The PDK used here is IHP SG13G2 with a modified .lib file: the timing, capacitance and power values were changed, while the .lef, .gds and wire RC files are unchanged. All results below are for the modified .lib, and differ from what the original PDK gives.

<file path="config.mk">
export PLATFORM = ihp-sg13g2
export DESIGN_NAME = uart_tx_fifo
export DESIGN_NICKNAME = d
export VERILOG_FILES = /design/src/rtl/uart_tx_fifo.sv
export SDC_FILE = /design/constraint.sdc
export NUM_CORES = 1
export LEC_CHECK = 0
export ABC_AREA = 1
export BUFFER_PORTS_ARGS = -buffer_cell sg13g2_buf_1
export CORE_ASPECT_RATIO = 0.75
export CORE_MARGIN = 25
export CORE_UTILIZATION = 26
export CTS_CLUSTER_SIZE = 5
export DETAILED_ROUTE_END_ITERATION = 8
export GPL_ROUTABILITY_DRIVEN = 0
export LIB_FILES = /design/modified/sg13g2_stdcell_typ_1p20V_25C.lib
export PLACE_DENSITY = 0.5
export SLEW_MARGIN = 30
export SYNTH_ARGS = -nofsm -noshare
export SYNTH_HDL_FRONTEND = slang
export SYNTH_SLANG_ARGS = --single-unit
</file>
<file path="constraint.sdc">
create_clock -name clk -period 1.57 [get_ports clk]
set_input_delay 0 -clock clk [delete_from_list [all_inputs] [get_ports clk]]
set_output_delay 0 -clock clk [all_outputs]
set_load 0.03 [all_outputs]
</file>
<file path="src/rtl/uart_tx_fifo.sv">
// Dual-port byte FIFO feeding an 8N1 UART serializer; slot 1 is always queued ahead of slot 2.
// Writes into a full FIFO are dropped and latch the sticky overflow flag.
module uart_tx_fifo #(
  parameter int CLKS_PER_BIT = 87,
  parameter int DEPTH_LOG2   = 4
) (
  input  logic                  clk,
  input  logic                  rst,
  input  logic                  wr1,
  input  logic [7:0]            dat1,
  input  logic                  wr2,
  input  logic [7:0]            dat2,
  input  logic                  ovf_clr,
  output logic                  uart_tx,
  output logic                  busy,
  output logic                  full,
  output logic                  empty,
  output logic [DEPTH_LOG2:0]   count,
  output logic                  overflow
);
  localparam int DEPTH = 1 << DEPTH_LOG2;
  localparam int CW    = DEPTH_LOG2 + 1;
  localparam int BCW   = $clog2(CLKS_PER_BIT);
  localparam logic [CW-1:0]  DEPTH_C  = CW'(DEPTH);
  localparam logic [BCW-1:0] BIT_LAST = BCW'(CLKS_PER_BIT - 1);

  localparam logic [1:0] IDLE  = 2'd0;
  localparam logic [1:0] START = 2'd1;
  localparam logic [1:0] DATA  = 2'd2;
  localparam logic [1:0] STOP  = 2'd3;

  logic [1:0]            state_q, state_d;
  logic [BCW-1:0]        bit_cnt_q, bit_cnt_d;
  logic [2:0]            bit_idx_q, bit_idx_d;
  logic [7:0]            shift_q, shift_d;
  logic                  tx_q, tx_d;
  logic [DEPTH_LOG2-1:0] wptr_q, wptr_d, rptr_q, rptr_d;
  logic [CW-1:0]         count_q, count_d;
  logic                  ovf_q, ovf_d;
  logic [7:0]            mem_q [DEPTH];

  logic [CW-1:0]         free;
  logic                  acc1, acc2, drop, pop, bit_end;
  logic [DEPTH_LOG2-1:0] wa2;

  // Free space is taken from the pre-edge count, so a same-edge pop never frees a slot.
  always_comb begin
    free   = DEPTH_C - count_q;
    acc1   = wr1 && (free != '0);
    acc2   = wr2 && (free > {{DEPTH_LOG2{1'b0}}, acc1});
    drop   = (wr1 && !acc1) || (wr2 && !acc2);
    wa2    = wptr_q + DEPTH_LOG2'(acc1);
    wptr_d = wptr_q + DEPTH_LOG2'(acc1) + DEPTH_LOG2'(acc2);
    ovf_d  = drop | (ovf_q & ~ovf_clr);
  end

  always_comb begin
    state_d   = state_q;
    bit_end   = (bit_cnt_q == BIT_LAST);
    bit_cnt_d = bit_end ? '0 : bit_cnt_q + 1'b1;
    bit_idx_d = bit_idx_q;
    shift_d   = shift_q;
    tx_d      = tx_q;
    rptr_d    = rptr_q;
    pop       = 1'b0;
    case (state_q)
      IDLE: begin
        tx_d      = 1'b1;
        bit_cnt_d = '0;
        if (count_q != '0) begin
          pop     = 1'b1;
          state_d = START;
          tx_d    = 1'b0;
        end
      end
      START: begin
        if (bit_end) begin
          state_d   = DATA;
          tx_d      = shift_q[0];
          bit_idx_d = 3'd0;
        end
      end
      DATA: begin
        if (bit_end) begin
          if (bit_idx_q == 3'd7) begin
            state_d = STOP;
            tx_d    = 1'b1;
          end else begin
            tx_d      = shift_q[1];
            shift_d   = {1'b0, shift_q[7:1]};
            bit_idx_d = bit_idx_q + 3'd1;
          end
        end
      end
      default: begin
        if (bit_end) begin
          // Back-to-back frames: the next start bit follows the stop bit directly.
          if (count_q != '0) begin
            pop     = 1'b1;
            state_d = START;
            tx_d    = 1'b0;
          end else begin
            state_d = IDLE;
          end
        end
      end
    endcase
    if (pop) begin
      shift_d = mem_q[rptr_q];
      rptr_d  = rptr_q + 1'b1;
    end
    count_d = count_q + CW'(acc1) + CW'(acc2) - CW'(pop);
  end

  always_ff @(posedge clk or negedge rst) begin
    if (!rst) begin
      state_q   <= IDLE;
      bit_cnt_q <= '0;
      bit_idx_q <= 3'd0;
      shift_q   <= 8'h00;
      tx_q      <= 1'b1;
      wptr_q    <= '0;
      rptr_q    <= '0;
      count_q   <= '0;
      ovf_q     <= 1'b0;
    end else begin
      state_q   <= state_d;
      bit_cnt_q <= bit_cnt_d;
      bit_idx_q <= bit_idx_d;
      shift_q   <= shift_d;
      tx_q      <= tx_d;
      wptr_q    <= wptr_d;
      rptr_q    <= rptr_d;
      count_q   <= count_d;
      ovf_q     <= ovf_d;
    end
  end

  always_ff @(posedge clk) begin
    if (acc1) mem_q[wptr_q] <= dat1;
    if (acc2) mem_q[wa2]    <= dat2;
  end

  assign uart_tx  = tx_q;
  assign busy     = (state_q != IDLE);
  assign full     = (count_q == DEPTH_C);
  assign empty    = (count_q == '0);
  assign count    = count_q;
  assign overflow = ovf_q;
endmodule

</file>
<file path="ihp-sg13g2_excerpts/config.mk">
# From ihp-sg13g2/config.mk (excerpt)
# The design's config.mk overrides what is set with ?=.
export DONT_USE_CELLS += \
sg13g2_lgcp_1 \
sg13g2_sighold \
sg13g2_slgcp_1 \
sg13g2_dfrbp_2
export IO_PLACER_V ?= Metal2
export IO_PLACER_H ?= Metal3
export MIN_ROUTING_LAYER    ?= Metal2
export MAX_ROUTING_LAYER    ?= Metal5
</file>
<file path="ihp-sg13g2_excerpts/tech.lef">
# From ihp-sg13g2/lef/sg13g2_tech.lef (excerpt)
LAYER Metal2
  TYPE ROUTING ;
  DIRECTION VERTICAL ;
  PITCH 0.48 ;
  WIDTH 0.20 ;
END Metal2
LAYER Metal3
  TYPE ROUTING ;
  DIRECTION HORIZONTAL ;
  PITCH 0.42 ;
  WIDTH 0.20 ;
END Metal3
LAYER Metal4
  TYPE ROUTING ;
  DIRECTION VERTICAL ;
  PITCH 0.48 ;
  WIDTH 0.20 ;
END Metal4
LAYER Metal5
  TYPE ROUTING ;
  DIRECTION HORIZONTAL ;
  PITCH 0.42 ;
  WIDTH 0.20 ;
END Metal5
# From ihp-sg13g2/lef/sg13g2_stdcell.lef (excerpt)
SITE CoreSite
  CLASS CORE ;
  SIZE 0.48 BY 3.78 ;
END CoreSite
</file>
<file path="ihp-sg13g2_excerpts/setRC.tcl">
# From ihp-sg13g2/setRC.tcl (excerpt)
# kohm/um and pF/um, for estimates until the routed wires are extracted.
set_layer_rc -layer Metal2 -resistance 2.53519E-03 -capacitance 1.69121E-04
set_layer_rc -layer Metal3 -resistance 1.54329E-03 -capacitance 1.82832E-04
set_layer_rc -layer Metal4 -resistance 6.31424E-04 -capacitance 1.66454E-04
set_layer_rc -layer Metal5 -resistance 6.84051E-04 -capacitance 8.57431E-05
set_wire_rc -signal -resistance 2.07259E-03 -capacitance 1.73072E-04
set_wire_rc -clock -resistance 2.48603E-03 -capacitance 1.44812E-04
</file>
<file path="ihp-sg13g2_excerpts/modified/cells.lib">
/* modified .lib: these are not the original PDK's values */
/* An excerpt, not the whole library; the values are the modified ones that the flow read. Cells:
   for some kinds of gate, the type with the most instances after synthesis of run 1. Some cells of
   the worst setup path after layout of run 1 are included. Delay tables are given for some arcs of
   that path, cut to the rows and columns near its slews and loads. The other tables are samples,
   cut to their first index points. Other cells, attributes and tables are omitted. */
/* /design/modified/sg13g2_stdcell_typ_1p20V_25C.lib (modified) */
library (sg13g2_stdcell_typ_1p20V_25C) {
  delay_model : table_lookup;
  capacitive_load_unit (1,pf);
  leakage_power_unit : "1pW";
  time_unit : "1ns";
  voltage_unit : "1V";
  nom_voltage : 1.2;
  power_lut_template (POWER_7x7ds1) {
    variable_1 : input_transition_time;
    variable_2 : total_output_net_capacitance;
  }
  lu_table_template (TIMING_DELAY_7x7ds1) {
    variable_1 : input_net_transition;
    variable_2 : total_output_net_capacitance;
  }
  power_lut_template (passive_POWER_7x1ds1) {
    variable_1 : input_transition_time;
  }
  cell (sg13g2_a21oi_1) {
    area : 9.072;
    cell_leakage_power : 122.49;
    pin (Y) {
      direction : "output";
      function : "!((A1*A2)+B1)";
      max_capacitance : 0.3;
      timing () {
        related_pin : "A1";
        timing_sense : negative_unate;
        timing_type : combinational;
        cell_rise (TIMING_DELAY_7x7ds1) {
          index_1 ("0.0186, 0.0966, 0.174");
          index_2 ("0.001, 0.0234");
          values ( \
            "0.0239242, 0.0911385", \
            "0.0370504, 0.107693", \
            "0.0442357, 0.121611" \
          );
        }
      }
      internal_power () {
        related_pin : "B1";
        rise_power (POWER_7x7ds1) {
          index_1 ("0.0186, 0.0966");
          index_2 ("0.001, 0.0234, 0.039");
          values ( \
            "0.00280007, 0.00335874, 0.00330721", \
            "0.00272585, 0.00304801, 0.00310798" \
          );
        }
      }
    }
    pin (A1) {
      direction : "input";
      capacitance : 0.00367698;
    }
    pin (A2) {
      direction : "input";
      capacitance : 0.00372038;
    }
    pin (B1) {
      direction : "input";
      capacitance : 0.00351151;
    }
  }
  cell (sg13g2_and3_1) {
    area : 12.7008;
    cell_leakage_power : 92.3971;
    pin (X) {
      direction : "output";
      function : "(A*B*C)";
      max_capacitance : 0.3;
      timing () {
        related_pin : "A";
        timing_sense : positive_unate;
        timing_type : combinational;
        cell_rise (TIMING_DELAY_7x7ds1) {
          index_1 ("0.0186, 0.0966, 0.174");
          index_2 ("0.001, 0.0234, 0.039");
          values ( \
            "0.0539402, 0.0993048, 0.125683", \
            "0.07302, 0.118691, 0.145241", \
            "0.0869094, 0.133501, 0.160065" \
          );
        }
      }
    }
    pin (A) {
      direction : "input";
      capacitance : 0.00271322;
    }
    pin (B) {
      direction : "input";
      capacitance : 0.00269042;
    }
    pin (C) {
      direction : "input";
      capacitance : 0.00269905;
    }
  }
  cell (sg13g2_buf_1) {
    area : 7.2576;
    cell_leakage_power : 145.618;
    pin (X) {
      direction : "output";
      function : "A";
      max_capacitance : 0.3;
      timing () {
        related_pin : "A";
        timing_sense : positive_unate;
        timing_type : combinational;
        cell_rise (TIMING_DELAY_7x7ds1) {
          index_1 ("0.0186, 0.0966, 0.174");
          index_2 ("0.0234, 0.039");
          values ( \
            "0.0645764, 0.088979", \
            "0.0835677, 0.10801", \
            "0.0956362, 0.120032" \
          );
        }
      }
    }
    pin (A) {
      direction : "input";
      capacitance : 0.00298767;
    }
  }
  cell (sg13g2_dfrbpq_1) {
    area : 48.9888;
    cell_leakage_power : 546.252;
    pin (Q) {
      direction : "output";
      function : "IQ";
      max_capacitance : 0.3;
      timing () {
        related_pin : "CLK";
        timing_sense : non_unate;
        timing_type : rising_edge;
        cell_fall (TIMING_DELAY_7x7ds1) {
          index_1 ("0.0186, 0.0966");
          index_2 ("0.001, 0.0234, 0.039");
          values ( \
            "0.109542, 0.148474, 0.173049", \
            "0.136245, 0.175266, 0.199938" \
          );
        }
      }
    }
    pin (CLK) {
      direction : "input";
      capacitance : 0.00307434;
      internal_power () {
        rise_power (passive_POWER_7x1ds1) {
          index_1 ("0.0186, 0.0966");
          values ( \
            "0.0121515, 0.0117266" \
          );
        }
      }
    }
    pin (D) {
      direction : "input";
      capacitance : 0.00157578;
    }
    pin (RESET_B) {
      direction : "input";
      capacitance : 0.00564619;
    }
    ff (IQ,IQN) {
      clear : "RESET_B'";
      clocked_on : "CLK";
      next_state : "D";
    }
  }
  cell (sg13g2_inv_1) {
    area : 5.4432;
    cell_leakage_power : 53.5527;
    pin (Y) {
      direction : "output";
      function : "!(A)";
      max_capacitance : 0.3;
      timing () {
        related_pin : "A";
        timing_sense : negative_unate;
        timing_type : combinational;
        cell_rise (TIMING_DELAY_7x7ds1) {
          index_1 ("0.0186, 0.0966");
          index_2 ("0.001, 0.0234, 0.039");
          values ( \
            "0.0125445, 0.0517871, 0.0781636", \
            "0.0242984, 0.0777012, 0.105129" \
          );
        }
      }
    }
    pin (A) {
      direction : "input";
      capacitance : 0.00295347;
    }
  }
  cell (sg13g2_nand2_1) {
    area : 7.2576;
    cell_leakage_power : 51.9972;
    pin (Y) {
      direction : "output";
      function : "!(A*B)";
      max_capacitance : 0.3;
    }
    pin (A) {
      direction : "input";
      capacitance : 0.00323224;
    }
    pin (B) {
      direction : "input";
      capacitance : 0.00333549;
    }
  }
  cell (sg13g2_nand2_2) {
    area : 10.8864;
    pin (Y) {
      direction : "output";
      function : "!(A*B)";
      max_capacitance : 0.6;
      timing () {
        related_pin : "A";
        timing_sense : negative_unate;
        timing_type : combinational;
        cell_fall (TIMING_DELAY_7x7ds1) {
          index_1 ("0.0186, 0.0966");
          index_2 ("0.001, 0.0468, 0.078");
          values ( \
            "0.0205417, 0.0950804, 0.144289", \
            "0.0360115, 0.125715, 0.175521" \
          );
        }
      }
    }
    pin (A) {
      direction : "input";
      capacitance : 0.00626261;
    }
    pin (B) {
      direction : "input";
      capacitance : 0.00639871;
    }
  }
  cell (sg13g2_nor2_1) {
    area : 7.2576;
    cell_leakage_power : 66.3388;
    pin (Y) {
      direction : "output";
      function : "!(A+B)";
      max_capacitance : 0.3;
      timing () {
        related_pin : "A";
        timing_sense : negative_unate;
        timing_type : combinational;
        cell_rise (TIMING_DELAY_7x7ds1) {
          index_1 ("0.0186, 0.0966");
          index_2 ("0.001, 0.0234, 0.039");
          values ( \
            "0.0255882, 0.105479, 0.160245", \
            "0.0400225, 0.124464, 0.179414" \
          );
        }
      }
    }
    pin (A) {
      direction : "input";
      capacitance : 0.00462183;
    }
    pin (B) {
      direction : "input";
      capacitance : 0.00443697;
    }
  }
  cell (sg13g2_o21ai_1) {
    area : 9.072;
    cell_leakage_power : 111.443;
    pin (Y) {
      direction : "output";
      function : "!((A1+A2)*B1)";
      max_capacitance : 0.3;
      timing () {
        related_pin : "A1";
        timing_sense : negative_unate;
        timing_type : combinational;
        cell_rise (TIMING_DELAY_7x7ds1) {
          index_1 ("0.174, 0.3294");
          index_2 ("0.039, 0.0648");
          values ( \
            "0.203735, 0.296032", \
            "0.232487, 0.325814" \
          );
        }
      }
      internal_power () {
        related_pin : "B1";
        rise_power (POWER_7x7ds1) {
          index_1 ("0.0186, 0.0966");
          index_2 ("0.001, 0.0234");
          values ( \
            "0.00181245, 0.00236207", \
            "0.00164831, 0.00210947" \
          );
        }
      }
    }
    pin (A1) {
      direction : "input";
      capacitance : 0.00330412;
    }
    pin (A2) {
      direction : "input";
      capacitance : 0.00327379;
    }
    pin (B1) {
      direction : "input";
      capacitance : 0.00314544;
    }
  }
  cell (sg13g2_or2_1) {
    area : 9.072;
    cell_leakage_power : 83.8734;
    pin (X) {
      direction : "output";
      function : "(A+B)";
      max_capacitance : 0.3;
      timing () {
        related_pin : "A";
        timing_sense : positive_unate;
        timing_type : combinational;
        cell_rise (TIMING_DELAY_7x7ds1) {
          index_1 ("0.0186, 0.0966");
          index_2 ("0.001, 0.0234, 0.039");
          values ( \
            "0.0315654, 0.068511, 0.0928334", \
            "0.052377, 0.0896157, 0.113968" \
          );
        }
      }
    }
    pin (A) {
      direction : "input";
      capacitance : 0.00249344;
    }
    pin (B) {
      direction : "input";
      capacitance : 0.00232009;
    }
  }
  cell (sg13g2_tiehi) {
    area : 7.2576;
    cell_leakage_power : 72.5826;
    pin (L_HI) {
      direction : "output";
      function : "1";
    }
  }
  cell (sg13g2_xnor2_1) {
    area : 14.5152;
    cell_leakage_power : 190.872;
    pin (Y) {
      direction : "output";
      function : "!(A^B)";
      max_capacitance : 0.3;
      timing () {
        related_pin : "A";
        timing_sense : non_unate;
        timing_type : combinational;
        cell_rise (TIMING_DELAY_7x7ds1) {
          index_1 ("0.0186, 0.0966, 0.174");
          index_2 ("0.001, 0.0234");
          values ( \
            "0.0516763, 0.177094", \
            "0.0778409, 0.207654", \
            "0.0940948, 0.234049" \
          );
        }
      }
    }
    pin (A) {
      direction : "input";
      capacitance : 0.00826403;
    }
    pin (B) {
      direction : "input";
      capacitance : 0.00747982;
    }
  }
}
</file>
The following results are with the modified .lib, not the original.
### Yosys cells after proc, flatten, opt, wreduce, memory -nomap -nowiden

Memory sizes are Yosys's and may differ from the RTL's.
Cells that the tools add are included.

* add/subtract/negate cells: 9
* multipliers: 0
* div/mod/pow operators: 0
* order comparisons: 1
* equal/unequal tests: 11
* shifts and indexed selects: 0
* multiplexer cells: 31
* bitwise gates (word level): 3
* reductions and logical operators: 22

Operators with widths (number)
* $mux W8: 4
* $mux W7: 2
* $mux W1: 13
* $ne A2 B2 Y1 const B: 6
* $add A5 B1 Y5: 2
* $mux W2: 5
* $reduce_bool A2 Y1: 5
* $reduce_bool A5 Y1: 2
* $mux W3: 3
* $add A4 B1 Y4: 2
* $reduce_and A4 Y1: 2
* $add A7 B1 Y7 const B: 1
* $eq A7 B7 Y1 const B: 1
* $pmux W2 S3: 1
* $pmux W3 S2: 1
* $eq A5 B5 Y1 const B: 1
* $gt A5 B1 Y1: 1
* $logic_not A5 Y1: 1
* $reduce_and A5 Y1: 1
* $sub A5 B1 Y5: 1
* $sub A5 B5 Y5 const A: 1
* $add A4 B1 Y4 const B: 1
* $logic_and A1 B1 Y1: 4
* $reduce_bool A4 Y1: 1
* 14 further kinds: 15

* flip-flop bits (word level): 35
* latch bits: 0
* RAM bits: 128
* bits in read-only memories: 0
* bits of input ports: 21
* output and inout port bits: 10
* memories: 1

Memory list
* mem_q: depth 16, bits a word 8, read ports 1, clocked after memory_dff 0, write ports 2, line 40 `logic [7:0] mem_q [DEPTH];`

### Logic depth before layout (Yosys ltp)

Gate-level depths: netlist of run 1.

* depth in word-level cells: 9
* gate-level depth with buffers: 15
* mapped depth without buffers: 13

### Worst setup path before layout of run 1

No wires, ideal clock.

* path type: register to register
* start: register count_q[1] (netlist: count[1])
* end: memory mem_q[5][0]
* arrival time: 0.956 ns
* data required time: 1.486 ns
* slack: 0.530 ns
* stages on the path, launching flop included: 14
* clock period less this slack: 1.040 ns
* cell sequence: dfrbpq_1 -> nor2_1 -> nand2_2 -> nor2_1 -> inv_1 -> o21ai_1 -> nor2b_2 -> o21ai_1 -> nand2b_1 -> buf_2 -> nor2_2 -> or2_1 -> buf_2 -> o21ai_1

RTL lines
* start, declared: line 38 `logic [CW-1:0] count_q, count_d;`
* start signal, assigned: line 134 `count_q <= count_d;`
* end, declared: line 40

### The excerpt's cells in the synthesized netlist of run 1

Instances and area
* o21ai_1: number 201, total area 1823.5 um^2
* inv_1: number 187, total area 1017.9 um^2
* a21oi_1: number 169, total area 1533.2 um^2
* dfrbpq_1: number 163, total area 7985.2 um^2
* nor2_1: number 140, total area 1016.1 um^2
* buf_1: number 62, total area 450.0 um^2
* nand2_1: number 59, total area 428.2 um^2
* xnor2_1: number 8, total area 116.1 um^2
* nand2_2: number 7, total area 76.2 um^2
* or2_1: number 4, total area 36.3 um^2
* and3_1: number 3, total area 38.1 um^2
* tiehi: number 1, total area 7.3 um^2
* other types (15): number 169, total area 1743.7 um^2
* all cells: number 1173, total area 16271.6 um^2

### Slew, load and delay along the final worst setup path of run 1

Loads are pin plus wire capacitance. Wire resistance can move a delay away from a plain table lookup.

* path type: register to register
* clock arrival at the launching flip-flop: 0.1587 ns

Arc by arc
* dfrbpq_1: arc CLK -> Q, transitions rise -> fall, wire delay to the input 0.0000 ns, input slew 0.0116 ns, fanout 5, load 0.0326 pF, cell delay 0.1604 ns, output arrival 0.3190 ns
* nor2_2: arc B -> Y, transitions fall -> rise, wire delay to the input 0.0002 ns, input slew 0.0747 ns, fanout 3, load 0.0185 pF, cell delay 0.0650 ns, output arrival 0.3843 ns
* nand2_2: arc A -> Y, transitions rise -> fall, wire delay to the input 0.0002 ns, input slew 0.0599 ns, fanout 4, load 0.0180 pF, cell delay 0.0592 ns, output arrival 0.4438 ns
* o21ai_1: arc A2 -> Y, transitions fall -> rise, wire delay to the input 0.0002 ns, input slew 0.0511 ns, fanout 2, load 0.0150 pF, cell delay 0.0889 ns, output arrival 0.5328 ns
* buf_1: arc A -> X, transitions rise -> rise, wire delay to the input 0.0001 ns, input slew 0.0927 ns, fanout 5, load 0.0376 pF, cell delay 0.1046 ns, output arrival 0.6375 ns
* nor2_2: arc B -> Y, transitions rise -> fall, wire delay to the input 0.0006 ns, input slew 0.0889 ns, fanout 3, load 0.0130 pF, cell delay 0.0374 ns, output arrival 0.6755 ns
* nor2_1: arc A -> Y, transitions fall -> rise, wire delay to the input 0.0001 ns, input slew 0.0246 ns, fanout 2, load 0.0129 pF, cell delay 0.0693 ns, output arrival 0.7449 ns
* nand2_1: arc A -> Y, transitions rise -> fall, wire delay to the input 0.0001 ns, input slew 0.0734 ns, fanout 1, load 0.0037 pF, cell delay 0.0436 ns, output arrival 0.7886 ns
* inv_1: arc A -> Y, transitions fall -> rise, wire delay to the input 0.0000 ns, input slew 0.0313 ns, fanout 2, load 0.0113 pF, cell delay 0.0335 ns, output arrival 0.8221 ns
* nand2_1: arc A -> Y, transitions rise -> fall, wire delay to the input 0.0002 ns, input slew 0.0330 ns, fanout 7, load 0.0633 pF, cell delay 0.2176 ns, output arrival 1.0399 ns
* o21ai_1: arc A1 -> Y, transitions fall -> rise, wire delay to the input 0.0012 ns, input slew 0.2660 ns, fanout 8, load 0.0519 pF, cell delay 0.2662 ns, output arrival 1.3073 ns
* o21ai_1: arc A2 -> Y, transitions rise -> fall, wire delay to the input 0.0016 ns, input slew 0.2777 ns, fanout 1, load 0.0037 pF, cell delay 0.0532 ns, output arrival 1.3621 ns

* arrival time: 1.3622 ns
* data required time: 1.6442 ns
* slack: 0.2820 ns

The following results are with the modified .lib, not the original.
==> metrics.sh, run 1 <==
WORST-PATH-MAX-FANOUT=8
CRIT_SHARE_POST_ROUTE=0.8203
FINAL_HOLD_VIOL_COUNT=0
TIGHTESTPINTRANSITION_NS=0.3450
INITIAL_CORE_UTIL=0.2669
CLOCK_LATENCY_NS=0.18
WORST-SETUP-PATH-TYPE='register to register'
SYNTH_AREA_MM2=0.01627
FP.DIEAREA_MM2=0.09037
ROWS=56
CP_COMMON_CELL='sg13g2_o21ai_1'
WORST_SETUP_PATH_START_KIND='register'
CP_DATA_REQUIRED_TIME_NS=1.64
GRT_PASS1_VIAS=8657
DP.FINAL_HPWL_UM=32250
GLOBALROUTEOVERFLOWTOTAL=0
GLOBAL_ROUTE_METAL2_UTILIZATION=0.1200
DPL.CELL_COUNT=1336
CTS_NUM_SINKS=163
SLEW_VIOL_FINAL=0
R2R_SLACK_NS=0.28
CRIT-REG2REG-CAPTURE='mem_q[0][4]'
NUM_IO_PINS=31
SYNTH_SEQ_AREA_SHARE=0.4907
PERIOD_NEEDED_NS=1.288
POST_LAYOUT_NONFILLER_INSTANCES=1406
TIMING.FINAL.SETUP_VIOLATIONS=0
POWER.DENSITY_mW_PER_MM2=1017
POSTSYNTHREGISTERBITS=163
METAL3ROUTEDLENGTH_UM=22890
IO_BUFFER_COUNT=30
DETAIL_ROUTE.WIRELENGTH_UM=42110
CLOCK_TREE.BUFFER_DEPTH=3
FINAL_ANTENNA_NET_COUNT=0
DRC=0
GRT_ANTENNA_BEFORE_REPAIR=0
TOP_USAGE_LAYER='Metal2'
VIAS=8241
CLK_ROOT_BUFFER_CELL='sg13g2_buf_16'
WORSTREGTOREGCELLS=11
LKG_PWR_nW=3293
ROUTED_VIA_DENSITY=5.861
CAP_VIOLATIONS=0
DRV_FANOUT=1
SLOWEST_CELL_ON_CRIT_PATH='sg13g2_o21ai_1'
INSERTEDDIODECOUNT=0
DRT-PASS1-ITER-COUNT=4
GRT_SETUP_UNREPAIRED='no'
CTS_BUFFERS=49
AREAGROWTHSYNTHTOFINISH_PCT=22.60
HOLD-PATH-CELL-COUNT=3
CLOCK_SKEW_NS=0.02060
POST_SYNTH_MOST_FREQUENT_CELLS='201 x sg13g2_o21ai_1, 187 x sg13g2_inv_1, 169 x sg13g2_a21oi_1'
GRT_USE_TOTAL=0.06019
FRACTION_OF_LAYOUT_CELLS_WITH_A_SIZE_SUFFIX_ABOVE_1=0.06401
TRITONCTS_CLOCK_TREE='done'
YOSYSMOSTFREQUENTCELL='sg13g2_o21ai_1'
GRT_MAX_DEGREE=17
POST_SYNTH_CELL_TYPES=27
SYNTHTOPCELLSBYAREA='sg13g2_dfrbpq_1 49%, sg13g2_o21ai_1 11%, sg13g2_a21oi_1 9.4%'
MAX_FCLK_MHz=776.4
WORSTPATHCELLLIST='nor2_2 -> nand2_2 -> o21ai_1 -> buf_1 -> nor2_2 -> nor2_1 -> nand2_1 -> inv_1 -> nand2_1 -> o21ai_1 -> o21ai_1'
FIRST_ITER_VIOLATIONS=283
GRT_UTIL_METAL3=0.1199
VIOLATIONS='fanout limit'
HOLD_STARTPOINT='dat2[2]'
USE_METAL4=0
TAP_CELLS=0
CLKSLEWWORSTSETUPHOLDPATHS_NS=0.01
GRT_FIRST_PASS_WIRELENGTH_UM=62340
LAYOUT.FILLER_CELLS=4042
IRDROPWORSTVDD_uV=17570
HTREE_LEVELS=5
SYNTHCELLS=1173
HOLD_PATH_END='mem_q[3][2]'
CTS.REPAIR_TIMING.SETUP_BUFFER_COUNT=0
SYNTHESIS.AREA_PER_INSTANCE_UM2=13.87
RELSLEWSLACK=0.8624
RUN_STATUS='complete, but fails checks'
PLACEABLECOREAREA_MM2=0.06096
METAL2_WIRELENGTH_UM=18520
SYNTH-WARNING-COUNT=1
WORSTREG2REGSTART='count[2]'
DESIGN.FINAL.NETS=1426
DIE_H_UM=266.7
FINAL.SETUP.TNS_NS=0
FP.DIEW_UM=338.9
POST-SYNTH-TOP-AREA-FRACTION=0.4907
CRITICAL_PATH.MAX_STAGE_DELAY_NS=0.27
WORST_HOLD_PATH_TYPE='input pin to register'
CRITICAL_PATH.ENDPOINT_TYPE='register'
SYNTHFLOPTYPE='sg13g2_dfrbpq_1'
CP.ARRIVAL_NS=1.36
DETAIL_ROUTE.WL_PER_CELL_UM=29.95
WL_METAL4_UM=692
SYNTH_TOP_AREA_CELL='sg13g2_dfrbpq_1'
POWER.TOTAL_mW=20.30
[routing by layer]
layer / share of wire / vias to the layer above
Metal1: - / 4333
Metal2: 0.44 / 3787
Metal3: 0.54 / 119
Metal4: 0.016 / 2
Metal5: 0.000024 / -
[worst max path at each step]
stage,start,end,slack [ns],cells after the start
after floorplan,count[1],mem_q[5][0],0.53,13
after global placement,count[1],mem_q[14][0],0.30,12
after detailed placement,count[1],mem_q[0][2],0.30,11
after CTS,count[1],mem_q[0][2],0.31,11
after global routing,count[1],mem_q[8][6],0.18,11
final,count[2],mem_q[0][4],0.28,11
[sequential cells by signal (all words and copies together) (netlist names)]
register	count
bit_idx_q	3
bit_cnt_q	7
rptr_q	4
mem_q	128
shift_q	8
uart_tx	1
state_q	2
wptr_q	4
count	5
overflow	1
[timing repair]
item	CTS	global route
resized for setup	0	0
hold buffers	18	0
hold endpoints to repair	49	0
[critical path: cells and delay by family (launching register included)]
family	cells	cell delay (ns)
simple gates	6	0.50
buf+inv	2	0.13
compound gates	3	0.41
flops	1	0.16
[power by group]
part           switching (mW)  internal (mW)
Combinational            2.37           1.34
Sequential              0.660           8.85
Clock                    2.00           5.08
Total                    5.02           15.3
[kinds of logic after synthesis]
family	Yosys count	share of synthesized area
AOI/OAI and AO/OA	430	0.2490
xor gates and xnor gates	8	0.007136
DFF	163	0.4907
buffers and inverters	271	0.1031
other	1	0.0004460
and+or+nand+nor	300	0.1495
[stage by stage]
step                hold WS (ns)  cell area (um2)  worst slack, ns  utilization
CTS                      0.01554            19950           0.3066       0.3273
finish                   0.04903            19950           0.2821       0.3273
global route             0.02217            19950           0.1779       0.3273
floorplan                0.06888            17200           0.5304            -
global placement          0.1299            17410           0.2976       0.2855
detailed placement        0.1432            17410           0.2996       0.2855
[layout by cell type (no fill, tap or decap), drive strengths merged, types with 4 or more instances in the layout]
| cell | count |
|---|---|
| o21ai | 201 |
| inv | 190 |
| a21oi | 171 |
| buf | 169 |
| nor2 | 164 |
| dfrbpq | 163 |
| tiehi | 128 |
| nand2 | 66 |
| nand3 | 47 |
| a22oi | 47 |
| dlygate4sd3 | 18 |
| a221oi | 9 |
| xnor2 | 8 |
| nand2b | 6 |
| nor3 | 5 |
| or2 | 4 |
[area by class of cell]
| cell class | count | area (um2) | share of cell area |
|---|---|---|---|
| tie cells | 128 | 929.0 | 0.04656 |
| clock buffers | 52 | 2250 | 0.1128 |
| multi-input cells | 738 | 6603 | 0.3309 |
| flip-flops and latches | 163 | 7985 | 0.4002 |
| repair buffers | 135 | 1145 | 0.05738 |
| inverters | 190 | 1040 | 0.05211 |
Note: power is estimated with default switching activity, not from simulation.
==> inputs of run 2 (changes only) <==
--- a/config.mk
+++ b/config.mk
@@ -5,7 +5,7 @@
 export SDC_FILE = /design/constraint.sdc
 export NUM_CORES = 1
 export LEC_CHECK = 0
-export ABC_AREA = 1
+export ABC_AREA = 0
 export BUFFER_PORTS_ARGS = -buffer_cell sg13g2_buf_1
 export CORE_ASPECT_RATIO = 0.75
 export CORE_MARGIN = 25
@@ -14,7 +14,7 @@
 export DETAILED_ROUTE_END_ITERATION = 8
 export GPL_ROUTABILITY_DRIVEN = 0
 export LIB_FILES = /design/modified/sg13g2_stdcell_typ_1p20V_25C.lib
-export PLACE_DENSITY = 0.5
+export PLACE_DENSITY = 0.52
 export SLEW_MARGIN = 30
 export SYNTH_ARGS = -nofsm -noshare
 export SYNTH_HDL_FRONTEND = slang
==> constraint.sdc (replaced) <==
create_clock -name clk -period 1.05 [get_ports clk]
set_input_delay 0 -clock clk [delete_from_list [all_inputs] [get_ports clk]]
set_output_delay 0 -clock clk [all_outputs]
set_load 0.03 [all_outputs]
The following results are with the modified .lib, not the original.
==> run 2 against run 1 <==
  * The run still ends with fanout limit unresolved
  * Global-route usage about the same
  * Area after synthesis increased by 3.0%
  * Sequential power increased by 57%
  * Critical path type unchanged
  * Critical endpoint is now mem_q[9][1]
  * Maximum frequency increased by 34%
  * Final area increased by 3.3%
  * Largest power group unchanged
  * Core utilization about the same
  * Synthesized cell count decreased by 20%
==> metrics.sh, run 2 <==
DIE_H_UM=269.9
CLOCK_LATENCY_NS=0.17
POWER.TOTAL_mW=35.68
CLKSLEWWORSTSETUPHOLDPATHS_NS=0.01
LKG_PWR_nW=3447
FINAL_ANTENNA_NET_COUNT=0
HOLD_STARTPOINT='dat1[4]'
TRITONCTS_CLOCK_TREE='done'
FINALWORSTSETUPSLACK_NS=0.08823
YOSYSMOSTFREQUENTCELL='sg13g2_dfrbpq_1'
SYNTH_TOP_AREA_CELL='sg13g2_dfrbpq_1'
GLOBALROUTEOVERFLOWTOTAL=0
SYNTH-WARNING-COUNT=1
CTS_BUFFERS=49
VIAS=7689
AREAGROWTHSYNTHTOFINISH_PCT=22.99
MAIN_COMBINATIONAL_CELL_FAMILY_BY_AREA_AFTER_SYNTHESIS='compound AO/OA/AOI/OAI gates'
DP.FINAL_HPWL_UM=31810
HOLD-PATH-CELL-COUNT=3
CRIT_SHARE_POST_ROUTE=0.9160
SYNTHFLOPTYPE='sg13g2_dfrbpq_1'
MUXSHAREOFSYNTHAREA=0.1050
CLK_ROOT_BUFFER_CELL='sg13g2_buf_16'
CP_DATA_REQUIRED_TIME_NS=1.13
CLOCK_SKEW_NS=0.01077
DRT-PASS1-ITER-COUNT=5
LAYOUT.FILLER_CELLS=4024
POWER.DENSITY_mW_PER_MM2=1730
GRT_USE_TOTAL=0.05978
CRITICAL_PATH.ENDPOINT_TYPE='register'
SYNTHTOPCELLSBYAREA='sg13g2_dfrbpq_1 48%, sg13g2_mux4_1 9.1%, sg13g2_o21ai_1 7.8%'
RUN_STATUS='complete, but fails checks'
SYNTH_COMPOUND_AREA_FRAC=0.1973
TIGHTESTPINTRANSITION_NS=0.2907
DRC=0
GRT_MAX_DEGREE=17
REGISTER_BANK_WITH_THE_MOST_FLOPS='mem_q'
WORST-SETUP-PATH-TYPE='register to register'
WORSTREG2REGSTART='count[3]'
WORST_SETUP_PATH_START_KIND='register'
PLACEABLECOREAREA_MM2=0.06298
WORST-PATH-MAX-FANOUT=8
INSERTEDDIODECOUNT=0
SIMPLE_GATE_PORTION_OF_THE_SYNTHESIZED_AREA=0.1195
HTREE_LEVELS=5
TAP_CELLS=0
DETAIL_ROUTE.WL_PER_CELL_UM=34.40
DPL.CELL_COUNT=1146
LAYOUT_COMMON_CELLS='163 x sg13g2_dfrbpq_1, 145 x sg13g2_o21ai_1, 132 x sg13g2_buf_1'
LARGEST_REGISTER_FFS=128
WORST_HOLD_PATH_TYPE='input pin to register'
POST_LAYOUT_NONFILLER_INSTANCES=1218
SYNTH_SEQ_AREA_SHARE=0.4764
POSTSYNTHREGISTERBITS=163
CP.ARRIVAL_NS=1.04
SYNTH_AREA_MM2=0.01677
NUM_IO_PINS=31
CRIT_PATH_START='count[3]'
GRT_FIRST_PASS_WIRELENGTH_UM=61730
DESIGN.FINAL.NETS=1238
INITIAL_CORE_UTIL=0.2662
FP.DIEAREA_MM2=0.09264
IO_BUFFER_COUNT=30
RELSLEWSLACK=0.8841
SYNTHESIS.AREA_PER_INSTANCE_UM2=17.78
PERIOD_NEEDED_NS=0.9618
GRT_PASS1_VIAS=8111
CAP_VIOLATIONS=0
CTS_NUM_SINKS=163
MAX_FCLK_MHz=1040
POST_SYNTH_MOST_FREQUENT_CELLS='163 x sg13g2_dfrbpq_1, 145 x sg13g2_o21ai_1, 88 x sg13g2_nand2_1'
CLOCK_TREE.BUFFER_DEPTH=3
FP.DIEW_UM=343.2
POST_SYNTH_XOR_AREA_FRACTION=0.01559
FINAL_HOLD_VIOL_COUNT=0
ROUTED_VIA_DENSITY=6.313
FRACTION_OF_LAYOUT_CELLS_WITH_A_SIZE_SUFFIX_ABOVE_1=0.09688
DETAIL_ROUTE.WIRELENGTH_UM=41900
IRDROPWORSTVDD_uV=32020
SLEW_VIOL_FINAL=0
SYNTHCELLS=943
FIRST_ITER_VIOLATIONS=381
TIMING.FINAL.SETUP_VIOLATIONS=0
DP_WORST_SLACK_NS=0.02925
POST-SYNTH-TOP-AREA-FRACTION=0.4764
LARGEST_REGISTERS='mem_q: 128 flops, shift_q: 8 flops, bit_cnt_q: 7 flops'
GRT_ANTENNA_BEFORE_REPAIR=0
DRV_FANOUT=1
LAYOUT_COMMONEST_CELL='sg13g2_dfrbpq_1'
POST_SYNTH_CELL_TYPES=37
WORSTREGTOREGCELLS=12
ROWS=57
VIOLATIONS='fanout limit'
## run 2: final cells by class
type	instances	area, um2	share of cell area
Inverter	82	453.6	0.02200
Sequential cell	163	7985	0.3873
Clock buffer	52	2250	0.1091
Tie cell	128	929.0	0.04505
Multi-Input combinational cell	607	7334	0.3557
Timing Repair Buffer	186	1667	0.08087
## run 2: metal layers
layer / wire length, um / vias to the layer above / part of all wire / track usage
Metal5: 6 / - / 0.00014 / 0
Metal4: 964 / 2 / 0.023 / 0
Metal3: 22860 / 148 / 0.55 / 0.1185
Metal2: 18070 / 3575 / 0.43 / 0.1199
Metal1: - / 3964 / - / -
## run 2: cell families after synthesis
group	after synthesis
DFF	163
other	1
buffers and inverters	172
xor gates and xnor gates	18
AOI/OAI and AO/OA	315
muxes	53
and+or+nand+nor	221
## run 2: repair_timing
| action | 4_1_cts | 5_1_grt |
|---|---|---|
| hold buffers | 12 | 0 |
| endpoints found under the setup margin | 0 | 107 |
| gates resized for setup | 0 | 1 |
| setup buffers | 0 | 8 |
| hold endpoints to repair | 29 | 0 |
## run 2: final timing paths
| check | end | slack (ns) |
|---|---|---|
| setup / recovery | mem_q[9][1] | 0.09 |
| hold / removal | mem_q[15][4] | 0.04 |
| setup reg to reg | mem_q[9][1] | 0.09 |
| hold reg to reg | uart_tx | 0.19 |
| max in group asynchronous | rptr_q[2] | 0.60 |
| min in group asynchronous | state_q[1] | 0.22 |
## run 2: power breakdown
| group | switching, mW | internal (mW) |
|---|---|---|
| clock network | 2.95 | 7.59 |
| logic | 5.26 | 4.94 |
| registers | 1.33 | 13.6 |
| total | 9.54 | 26.1 |
## run 2: through the flow
step | area [um2] | util | hold slack [ns] | TNS, ns
2_1_floorplan | 17690 | - | 0.06888 | 0
3_3_place_gp | 18090 | 0.2872 | 0.1197 | 0
3_5_place_dp | 18090 | 0.2872 | 0.1228 | 0
4_1_cts | 20530 | 0.3260 | 0.001196 | 0
5_1_grt | 20620 | 0.3274 | 0.0008611 | -0.003871
6_report | 20620 | 0.3274 | 0.03874 | 0
## run 2: worst max-delay path, stage by stage (launching register included)
cell             delay, ns
sg13g2_dfrbpq_1       0.12
sg13g2_buf_2          0.07
sg13g2_nor4_2         0.02
sg13g2_buf_2          0.05
sg13g2_a21oi_2        0.05
sg13g2_buf_4          0.07
sg13g2_buf_1          0.05
sg13g2_nand4_1        0.08
sg13g2_buf_1          0.07
sg13g2_a221oi_1       0.13
sg13g2_buf_4          0.10
sg13g2_a22oi_1        0.04
sg13g2_o21ai_1        0.02
==> inputs of run 3 (changes only) <==
--- a/config.mk
+++ b/config.mk
@@ -8,7 +8,6 @@
 export ABC_AREA = 0
 export BUFFER_PORTS_ARGS = -buffer_cell sg13g2_buf_1
 export CORE_ASPECT_RATIO = 0.75
-export CORE_MARGIN = 25
 export CORE_UTILIZATION = 26
 export CTS_CLUSTER_SIZE = 5
 export DETAILED_ROUTE_END_ITERATION = 8
==> constraint.sdc (replaced) <==
create_clock -name clk -period 1.05 [get_ports clk]
set_input_delay 0.21 -clock clk [delete_from_list [all_inputs] [get_ports clk]]
set_output_delay 0.21 -clock clk [all_outputs]
set_load 0.03 [all_outputs]
The following results are with the modified .lib, not the original.
==> run 3 against run 2 <==
  * The flow still finishes with violations (fanout limit)
  * Count of clock-buffer cells in the layout did not move
  * Critical path depth fell by 4
  * Die area fell by 9.7%
  * Power rose by 0.31%
  * Hold slack improved by 0.13 ns
  * Flip-flop and latch count did not move
  * Core utilization fell by 0.21 points
  * Worst setup slack got worse by 0.0047 ns
  * Non-clock buffer count fell by 3
  * Critical path type unchanged
  * Critical endpoint is now mem_q[3][3]
  * Largest power group unchanged
  * Highest routed layer unchanged
==> metrics.sh, run 3 (synthesis results as in run 2) <==
FIN_AREA_MM2=0.02052
POSTLAYOUTCOREUTIL=0.3253
GRT_FIRST_PASS_WIRELENGTH_UM=61630
MAX_FCLK_MHz=1035
IO_BUFFER_COUNT=30
WORST_HOLD_PATH_TYPE='input pin to register'
CP_DATA_REQUIRED_TIME_NS=1.13
FP.DIEW_UM=328.2
DIE_H_UM=254.9
WORST_SETUP_PATH_START_KIND='register'
CLOCK_TREE.BUFFER_DEPTH=3
PLACEABLECOREAREA_MM2=0.06309
NUM_IO_PINS=31
GRT_SETUP_UNREPAIRED='no'
WORSTREG2REGSTART='wptr_q[0]'
FINAL.SETUP.TNS_NS=0
INITIAL_CORE_UTIL=0.2657
CTS_NUM_SINKS=163
CAP_VIOLATIONS=0
POST_LAYOUT_NONFILLER_INSTANCES=1215
METAL3ROUTEDLENGTH_UM=22890
LAYOUT.FILLER_CELLS=4105
GLOBALROUTEOVERFLOWTOTAL=0
DP.FINAL_HPWL_UM=31400
FIN_WORST_HOLD_SLACK_NS=0.1701
LAYOUT_COMMONEST_CELL='sg13g2_dfrbpq_1'
PERIOD_NEEDED_NS=0.9665
DETAIL_ROUTE.WIRELENGTH_UM=41540
FINAL_HOLD_VIOL_COUNT=0
HTREE_LEVELS=5
CP.ARRIVAL_NS=1.05
TIGHTESTPINTRANSITION_NS=0.2276
DRT-PASS1-ITER-COUNT=4
WL_METAL4_UM=696
CRIT_PATH_START='wptr_q[0]'
GRT_ANTENNA_BEFORE_REPAIR=0
DRV_FANOUT=1
CLOCK_SKEW_NS=0.009408
RELSLEWSLACK=0.9092
DESIGN.FINAL.NETS=1235
LKG_PWR_nW=3445
VIAS=7762
ROUTED_VIA_DENSITY=6.388
RUN_STATUS='complete, but fails checks'
GRT_PASS1_VIAS=8221
CTS_BUFFERS=49
DRC=0
REGISTER_BANK_WITH_THE_MOST_FLOPS='mem_q'
PLACEMENT.CELL_AREA_MM2=0.01820
AREAGROWTHSYNTHTOFINISH_PCT=22.40
CLOCK_LATENCY_NS=0.17
LAYOUT_COMMON_CELLS='163 x sg13g2_dfrbpq_1, 145 x sg13g2_o21ai_1, 136 x sg13g2_buf_1'
GRT_MAX_DEGREE=17
FP.DIEAREA_MM2=0.08367
VIOLATIONS='fanout limit'
GRT_USE_TOTAL=0.06619
LARGEST_REGISTERS='mem_q: 128 flops, shift_q: 8 flops, bit_cnt_q: 7 flops'
LARGEST_REGISTER_FFS=128
CRITICAL_PATH.ENDPOINT_TYPE='register'
FIRST_ITER_VIOLATIONS=400
CRIT_SHARE_POST_ROUTE=0.9204
POWER.DENSITY_mW_PER_MM2=1744
FINAL_ANTENNA_NET_COUNT=0
TIMING.FINAL.SETUP_VIOLATIONS=0
DETAIL_ROUTE.WL_PER_CELL_UM=34.19
TRITONCTS_CLOCK_TREE='done'
INSERTEDDIODECOUNT=0
WORST-SETUP-PATH-TYPE='register to register'
METAL2_WIRELENGTH_UM=17880
CLKSLEWWORSTSETUPHOLDPATHS_NS=0.01
TAP_CELLS=0
SLEW_VIOL_FINAL=0
IRDROPWORSTVDD_uV=44160
CLK_ROOT_BUFFER_CELL='sg13g2_buf_16'
FRACTION_OF_LAYOUT_CELLS_WITH_A_SIZE_SUFFIX_ABOVE_1=0.1062
HOLD_STARTPOINT='ovf_clr'
ROWS=57
DR.MAX_LAYER_USED='Metal5'
WORST-PATH-MAX-FANOUT=8
DPL.CELL_COUNT=1157
run 3: worst max-delay path: stages, from the launching register on:
cell,delay (ns)
sg13g2_dfrbpq_1,0.18
sg13g2_inv_4,0.05
sg13g2_nor2_1,0.14
sg13g2_nand4_1,0.12
sg13g2_buf_1,0.08
sg13g2_a221oi_1,0.13
sg13g2_buf_2,0.11
sg13g2_a22oi_1,0.05
sg13g2_o21ai_1,0.03
run 3: final cells by class:
class	count	area (um2)	share of cell area
inverters	82	455.4	0.02219
clock buffers	52	2250	0.1096
tie cells	128	929.0	0.04527
multi-input cells	607	7343	0.3578
repair buffers	183	1559	0.07595
flip-flops and latches	163	7985	0.3891
run 3: path summary, 6_finish.rpt:
check,end,slack (ns),cells after the start
min in group asynchronous,bit_idx_q[1],0.24,1
worst max-delay path,mem_q[3][3],0.08,8
worst min register to register,uart_tx,0.19,2
max in group asynchronous,wptr_q[3],0.64,2
worst min-delay path,overflow,0.17,4
worst max register to register,mem_q[3][3],0.08,8
run 3: per-stage QoR:
stage | setup slack, ns | total power, mW
floorplan | 0.1048 | 22.19
global placement | 0.04152 | 25.01
detailed placement | 0.01477 | 25.07
CTS | 0.01926 | 35.70
global route | 0.004430 | 37.06
finish | 0.08353 | 35.79
run 3: report_power, final:
group	internal [mW]	switching (mW)
Combinational	5.00	5.40
Sequential	13.6	1.23
Clock	7.59	2.96
run 3: metal layers:
metal | GRT usage | up-vias
Metal3 | 0.1318 | 145
Metal2 | 0.1316 | 3656
Metal1 | - | 3953
Metal4 | 0 | 8
Metal5 | 0 | -
run 3: repair_timing:
item,in CTS,in global routing
setup endpoints to repair,1,105
pin swaps,0,4
resized for setup,1,11
hold buffers,0,0
endpoints found under the hold margin,0,0
setup buffers,0,6
